[config.mk]
export PLATFORM = asap7
export DESIGN_NAME = stack_arbiter
export DESIGN_NICKNAME = d
export VERILOG_FILES = /design/src/rtl/stack_arbiter.sv
export SDC_FILE = /design/constraint.sdc
export NUM_CORES = 1
export LEC_CHECK = 0
export BUFFER_PORTS_ARGS = -buffer_cell BUFx2_ASAP7_75t_R
export CAP_MARGIN = 20
export CORE_MARGIN = 1
export CORE_UTILIZATION = 44
export CORNER = WC
export DETAILED_ROUTE_END_ITERATION = 8
export PLACE_DENSITY = 0.78
export SETUP_SLACK_MARGIN = 5.0
export SLEW_MARGIN = 20
export SYNTH_ARGS = -nofsm -noshare
export SYNTH_HDL_FRONTEND = slang
export SYNTH_SLANG_ARGS = --single-unit
[constraint.sdc]
# times in ps, capacitances in fF
create_clock -name clk -period 430 [get_ports clk]
set_input_delay 86 -clock clk [delete_from_list [all_inputs] [get_ports clk]]
set_output_delay 86 -clock clk [all_outputs]
set_load 3 [all_outputs]
[src/rtl/stack_arbiter.sv]
// stack_arbiter: round-robin arbiter sharing one LIFO stack between N_REQ
// requesters. Each granted request becomes one push or pop strobe on the
// stack port, followed by a one-cycle response to the granted requester.
// Optional feature macro: STACK_ARB_ERR_EN. When it is defined, a push on a
// full stack or a pop on an empty stack is granted and answered with
// resp_err instead of waiting for the flag to clear.
module stack_arbiter #(
  parameter int N_REQ    = 4,
  parameter int WORD_LEN = 8
) (
  input  logic                      clk,
  input  logic                      rstn,
  input  logic [N_REQ-1:0]          req_valid,
  input  logic [N_REQ-1:0]          req_op,
  input  logic [N_REQ*WORD_LEN-1:0] req_data,
  output logic [N_REQ-1:0]          resp_valid,
  output logic [WORD_LEN-1:0]       resp_data,
  output logic                      resp_err,
  output logic                      busy,
  output logic                      stk_push,
  output logic                      stk_pop,
  output logic [WORD_LEN-1:0]       stk_data_in,
  input  logic [WORD_LEN-1:0]       stk_data_out,
  input  logic                      stk_full,
  input  logic                      stk_empty
);

  localparam int IDX_W = (N_REQ > 1) ? $clog2(N_REQ) : 1;
  localparam logic [IDX_W-1:0] LAST_IDX = IDX_W'(N_REQ - 1);
  localparam logic [N_REQ-1:0] ONE_HOT0 = {{(N_REQ-1){1'b0}}, 1'b1};

  typedef enum logic [1:0] {
    S_IDLE,
    S_ISSUE,
    S_RESP
  } state_t;

  state_t state;
  state_t state_next;

  logic [IDX_W-1:0]    grant_idx;
  logic [IDX_W-1:0]    last_grant;
  logic                grant_op;
  logic                grant_err;
  logic [WORD_LEN-1:0] grant_data;

  logic [N_REQ-1:0]    eligible;
  logic [IDX_W-1:0]    cand;
  logic [IDX_W-1:0]    pick_idx;
  logic                pick_found;
  logic                pick_err;
  logic [WORD_LEN-1:0] req_words [N_REQ];

  // Split the flat push-data bus into one word per requester.
  always_comb begin
    for (int i = 0; i < N_REQ; i++) begin
      req_words[i] = req_data[i*WORD_LEN +: WORD_LEN];
    end
  end

  // Decide which pending requests may be granted given the stack flags.
  always_comb begin
    eligible = '0;
    for (int i = 0; i < N_REQ; i++) begin
`ifdef STACK_ARB_ERR_EN
      eligible[i] = req_valid[i];
`else
      eligible[i] = req_valid[i] && (req_op[i] ? !stk_empty : !stk_full);
`endif
    end
  end

  // Round-robin search starting just after the last granted requester.
  always_comb begin
    pick_found = 1'b0;
    pick_idx   = last_grant;
    cand       = last_grant;
    for (int k = 0; k < N_REQ; k++) begin
      cand = (cand == LAST_IDX) ? '0 : cand + 1'b1;
      if (!pick_found && eligible[cand]) begin
        pick_found = 1'b1;
        pick_idx   = cand;
      end
    end
  end

  // Flag a refused op at grant time; flags are stable while idle.
  always_comb begin
`ifdef STACK_ARB_ERR_EN
    pick_err = req_op[pick_idx] ? stk_empty : stk_full;
`else
    pick_err = 1'b0;
`endif
  end

  // FSM state register.
  always_ff @(posedge clk or negedge rstn) begin
    if (!rstn) begin
      state <= S_IDLE;
    end else begin
      state <= state_next;
    end
  end

  // Capture the winning request so later requester changes cannot disturb it.
  always_ff @(posedge clk or negedge rstn) begin
    if (!rstn) begin
      grant_idx  <= '0;
      grant_op   <= 1'b0;
      grant_err  <= 1'b0;
      grant_data <= '0;
      last_grant <= LAST_IDX;
    end else if (state == S_IDLE && pick_found) begin
      grant_idx  <= pick_idx;
      grant_op   <= req_op[pick_idx];
      grant_err  <= pick_err;
      grant_data <= req_words[pick_idx];
      last_grant <= pick_idx;
    end
  end

  // Next-state and output decode; every output is zero while idle.
  always_comb begin
    state_next  = state;
    resp_valid  = '0;
    resp_data   = '0;
    resp_err    = 1'b0;
    busy        = 1'b0;
    stk_push    = 1'b0;
    stk_pop     = 1'b0;
    stk_data_in = '0;
    case (state)
      S_IDLE: begin
        if (pick_found) begin
          state_next = S_ISSUE;
        end
      end
      S_ISSUE: begin
        busy = 1'b1;
        if (!grant_err) begin
          stk_push = !grant_op;
          stk_pop  = grant_op;
          if (!grant_op) begin
            stk_data_in = grant_data;
          end
        end
        state_next = S_RESP;
      end
      S_RESP: begin
        busy       = 1'b1;
        resp_valid = ONE_HOT0 << grant_idx;
        resp_err   = grant_err;
        if (grant_op && !grant_err) begin
          resp_data = stk_data_out;
        end
        state_next = S_IDLE;
      end
      default: begin
        state_next = S_IDLE;
      end
    endcase
  end

endmodule
-- After elaboration in Yosys (flattened, before gate mapping)
Index checks and enable logic that the tools add are counted.
W data, S select, Z words.
- word-level logic and storage cells: 79
- output and inout bits: 24
- input port bits: 52
- bits in registers: 15
- add/subtract/negate cells: 4
- shifts and indexed selects: 1
- reduce and logical (&&, ||, !) cells: 16
- eq/ne operators: 7
- bitwise logic cells: 1
- magnitude comparators: 6
- muxes and demuxes: 39
- operators by type and width (operator ; number):
    $mux W8 ; 6
    $mux W2 ; 9
    $bmux W8 S2 ; 1
    $mux W1 ; 16
    $lt A2 B3 Y1 const B ; 5
    $bmux W1 S2 ; 5
    $eq A2 B2 Y1 const B ; 5
    $add A2 B1 Y2 const B ; 4
    $logic_and A1 B1 Y1 ; 8
    $logic_not A1 Y1 ; 6
    $mux W4 ; 1
    $pmux W2 S2 ; 1
    $shl A1 B2 Y4 const A ; 1
    $ge A3 B3 Y1 const B ; 1
    $not A2 Y3 ; 1
    $eq A2 B1 Y1 const B ; 1
    $logic_not A2 Y1 ; 1
    $ne A2 B2 Y1 const B ; 1
    $reduce_or A2 Y1 ; 1

-- Logic depth before layout (Yosys ltp)
- depth in word-level cells: 19
- depth in mapped cells: 9
- gate-level depth less buffers: 7

-- Worst setup path after synthesis
Ideal clock, no wire load.
- kind: input to register
- start: input port stk_full
- end: register grant_data[0]
- library setup time: 34.1 ps
- path buffers: 2
- arrival time: 404.2 ps
- data required time: 395.9 ps
- cell stages on the path: 7
- setup slack: -8.3 ps
- cell sequence: BUFx6f -> INVx1 -> OA211x2 -> OR4x1 -> NAND3x2 -> BUFx2 -> OA221x2
- longest elaborated chain between the ends: 19
- elaborated cells between the ends (all ways): 36
- classes of those cells: mux (23); bitwise (1); reduce/logical (12)
- RTL lines (item ; line ; source):
    start: declaration ; 24 ; input logic stk_full,
    $logic_not A1 Y1 (*) ; 68 ; eligible[i] = req_valid[i] && (req_op[i] ? !stk_empty : !stk_full);
    $mux W1 ; 68 ;
    $logic_and A1 B1 Y1 ; 68 ;
    $bmux W1 S2 ; 80 ; if (!pick_found && eligible[cand]) begin
    $mux W1 (not written as such) ; 80 ;
    $mux W1 ; 80 ;
    $logic_not A1 Y1 ; 80 ;
    $logic_and A1 B1 Y1 ; 80 ;
    [... 2 more ...] ; - ;
    $logic_and A1 B1 Y1 ; 80 ;
    $mux W1 ; 80 ;
    $logic_not A1 Y1 ; 80 ;
    $logic_and A1 B1 Y1 ; 80 ;
    $mux W2 ; 80 ;
    $not A2 Y3 (not written as such) ; 117 ; grant_data <= req_words[pick_idx];
    $bmux W8 S2 ; 117 ;
    $mux W8 (not written as such) (2 in series) ; 117 ;
    end signal: assignment ; 117 ;
    end: declaration ; 45 ; logic [WORD_LEN-1:0] grant_data;
Mark *: on every way between the ends. The rest lies on a longest branch, timed or not. The select of a mux whose other input is x is not followed.
A chain may end at the register's enable or synchronous reset.

-- Worst setup path after layout
- start: register last_grant[1]
- end: register grant_data[0]
- longest elaborated chain between the ends: 18
- elaborated cells between the ends (all ways): 39
- classes of those cells: add/sub (4); eq/ne (4); mux (23); bitwise (1); reduce/logical (7)
- RTL lines (item ; line ; source):
    start: declaration ; 42 ; logic [IDX_W-1:0] last_grant;
    start signal: assignment ; 118 ; last_grant <= pick_idx;
    branches (longest 18 deep; another with $add A2 B1 Y2) ; - ;
Parallel ways; which one is timed is not known. The select of a mux whose other input is x is not followed.

==> metrics <==
status=finished with violations; violated checks=setup timing; clock sink count=15; area of the multi-input gates=13.54 µm²; CTS clock-pin slew for the worst setup and hold paths=42 ps; Final ANT Viol Nets=0; period utilisation layout=102.0%; startpoint types=flop; Final Hold Fails=0; ant diodes=0; #FFs+latches synth=15; Worst setup EP type=flop; Worst R2R End=grant_data[0]$_DFFE_PN0P_; relative slew slack=67.79%; CTS tree=done; drt total wl=518 µm; initial core utilization=45.67%; H-tree depth=1; worst hold-check path type=in -> async; vias in the first global route=1855; reg2reg path depth=7; Pint=0.1667 mW; WP data arrival=498 ps; Slew @ Worst Pin=103.1 ps; clk_skew=3.605 ps; Die Ht=8.931 µm; Via density=6.222; first-pass GRT wire length=809 µm; Crit Reg-Reg Startpoint=last_grant[1]$_DFFE_PN1P_; Final Net Count=319; post-synth top area share=26.90%; Worst Setup EP=grant_data[0]$_DFFE_PN0P_; DP HPWL=421.4 µm; dpl cell area=29.19 µm²; Area contributors post-synth=DFFASRHQNx1 (27%), OA221x2 (9.9%), AND3x1 (8.7%); power share of the clock group=5.8%; max frequency=2280 MHz; max_cap viols=0; area grow syn2layout=41.93%; Finished Core Util=64.82%; I/O Pins=76; All-Layer GR Usage=7.842%; Sw Ratio=43.48%; Avg Cell Area, Syn=0.1313 µm²; Comb power frac=68.6%; worst reg2reg setup slack=-9 ps; Cell Rows=25; critical path data required time=489 ps; Synth cell types=30; synthesized instance count=161; PD cells=9845 mW/mm²; crit-path max FO=13; vias=1966; RSZ-0062 raised after global routing=true; core area=46.29 µm²; Peak VDD IR=2292 µV; Leak Pwr=305.8 nW; Worst Hold Slack=24.24 ps; P_sw=0.1284 mW; fraction of layout cells with a size suffix above 1=52.63%; die area=79.76 µm²; cts bufs inserted=3; routed len/inst=1.639 µm; Finish-stage setup viols=9; Iter 0 DRT Violations=41; Mapped Area=21.14 µm²; kind of critical path=reg -> reg; DRC Markers=0; grt total ovfl=0; clock latency on the worst-skew pair=62 ps; yosys warns=1; part of the power in registers=25.6%; pin count of the biggest net entering global routing=19; Fillers=282; cts hold-fix bufs=0; Synth area leader=DFFASRHQNx1; sequential fraction of the synthesis area=26.90%; Final WS setup=-8.636 ps; Port Buffer Count=74; fin. max-slew vios=0; Worst setup startpoint=last_grant[1]$_DFFE_PN1P_; Die Wd=8.931 µm; Sequential Area=5.686 µm²; clk buf depth=2; root buffer cell=BUFx2; Design Area, Final=30.01 µm²; first drt pass iteration count=4; Final min period=438.6 ps; final RePlAce weighted congestion=0.5133
-- stage by stage --
stage	power, mW	TNS [ps]	instances	setup WS, ps
2_1_floorplan	0.2290	0	175	4.956
3_5_place_dp	0.2717	-349.7	307	-34.68
3_3_place_gp	0.2687	-270.4	307	-27.77
5_1_grt	0.3053	-187.7	316	-24.22
4_1_cts	0.2910	-102.4	314	-13.80
6_report	0.2954	-53.82	316	-8.636
-- what timing repair did --
action | in CTS | in global routing
pin swaps | 0 | 1
endpoints found under the setup margin | 20 | 18
setup buffers | 2 | 1
cloned | 1 | 1
gates resized for setup | 3 | 2
-- synth_stat cells, drive strengths merged --
library cell	n
OR2	1
AOI21	4
OAI21	1
NOR2	10
AO211	2
DFFASRHQN	15
OA21	2
AO22	1
AO21	4
AO32	9
BUF	13
OR3	2
INV	18
AOI211	3
TIEHI	1
NAND2	12
OR4	3
AND2	15
TIELO	1
AO221	10
NAND3	2
OA211	2
OA221	9
AND3	21
-- cells by family (layout without fill, tap and decap cells) --
group                  Yosys count  count (layout)  share of synthesized area, %
and+or+nand+nor                 66              67                         29.17
AOI/OAI and AO/OA               47              48                         33.59
buffers and inverters           31             120                         9.931
DFF                             15              15                         26.90
other                            2              16                        0.4138
-- per-layer routing --
layer	wire (µm)	vias up	GRT usage, %
M2	177	1000	16.28
M6	0	0	0
M3	233	146	15.54
M4	77	32	3.463
M5	29	0	3.077
M7	0	-	0
M1	-	788	-
-- layout by cell type, fill, tap and decap left out, types with 2 or more instances in the layout --
| cell | n |
|---|---|
| OA221x2 | 9 |
| BUFx6f | 4 |
| OR3x1 | 2 |
| OR4x1 | 2 |
| AO211x2 | 2 |
| NAND2x1 | 11 |
| BUFx3 | 4 |
| AO221x1 | 10 |
| NOR2x1 | 10 |
| INVx1 | 17 |
| AND3x1 | 21 |
| TIEHIx1 | 15 |
| AOI211x1 | 3 |
| BUFx2 | 94 |
| DFFASRHQNx1 | 15 |
| AO21x1 | 3 |
| AND2x2 | 14 |
| OA211x2 | 2 |
| AO32x1 | 9 |
| AOI21x1 | 4 |
| OA21x2 | 3 |
-- power groups by stage --
stage | logic (mW) | clock network [mW] | registers (mW)
after floorplan | 0.154 | 0 | 0.0749
after global placement | 0.192 | 0 | 0.0766
after detailed placement | 0.195 | 0 | 0.0769
after CTS | 0.199 | 0.0170 | 0.0752
after global routing | 0.211 | 0.0179 | 0.0767
final | 0.203 | 0.0173 | 0.0755
-- sequential cells by signal (all words and copies together) (netlist names) --
name and flops:
state 2, grant_op 1, grant_data 8, last_grant 2, grant_idx 2
-- final cells by class --
type / count / share of cell area (%)
inverter: 18 / 2.770
sequential: 15 / 18.95
multi-input combinational: 115 / 45.14
tie: 16 / 2.332
clock buffer: 4 / 0.9718
timing repair buffer: 98 / 24.98
tap: 50 / 4.859
-- critical path, cell delays in order (launching register included) --
cell         delay (ps)
DFFASRHQNx1         123
NAND3x1              40
AO211x2              49
OAI21x1              18
AO221x1              56
BUFx6f               36
AO221x1              54
OA221x2              57
-- worst min-delay path by stage --
stage                        startpoint                        end  slack (ps)  depth (start not counted)
6_report                           rstn  grant_data[1]$_DFFE_PN0P_          24                          1
5_1_grt                            rstn  grant_data[1]$_DFFE_PN0P_          25                          1
4_1_cts                            rstn  grant_data[1]$_DFFE_PN0P_          26                          1
3_5_place_dp   grant_idx[0]$_DFFE_PN0P_   grant_idx[0]$_DFFE_PN0P_         101                          1
3_3_place_gp   grant_idx[0]$_DFFE_PN0P_   grant_idx[0]$_DFFE_PN0P_          98                          1
2_1_floorplan                      rstn  last_grant[0]$_DFFE_PN1P_          43                          0
(Power assumes the default switching activity.)
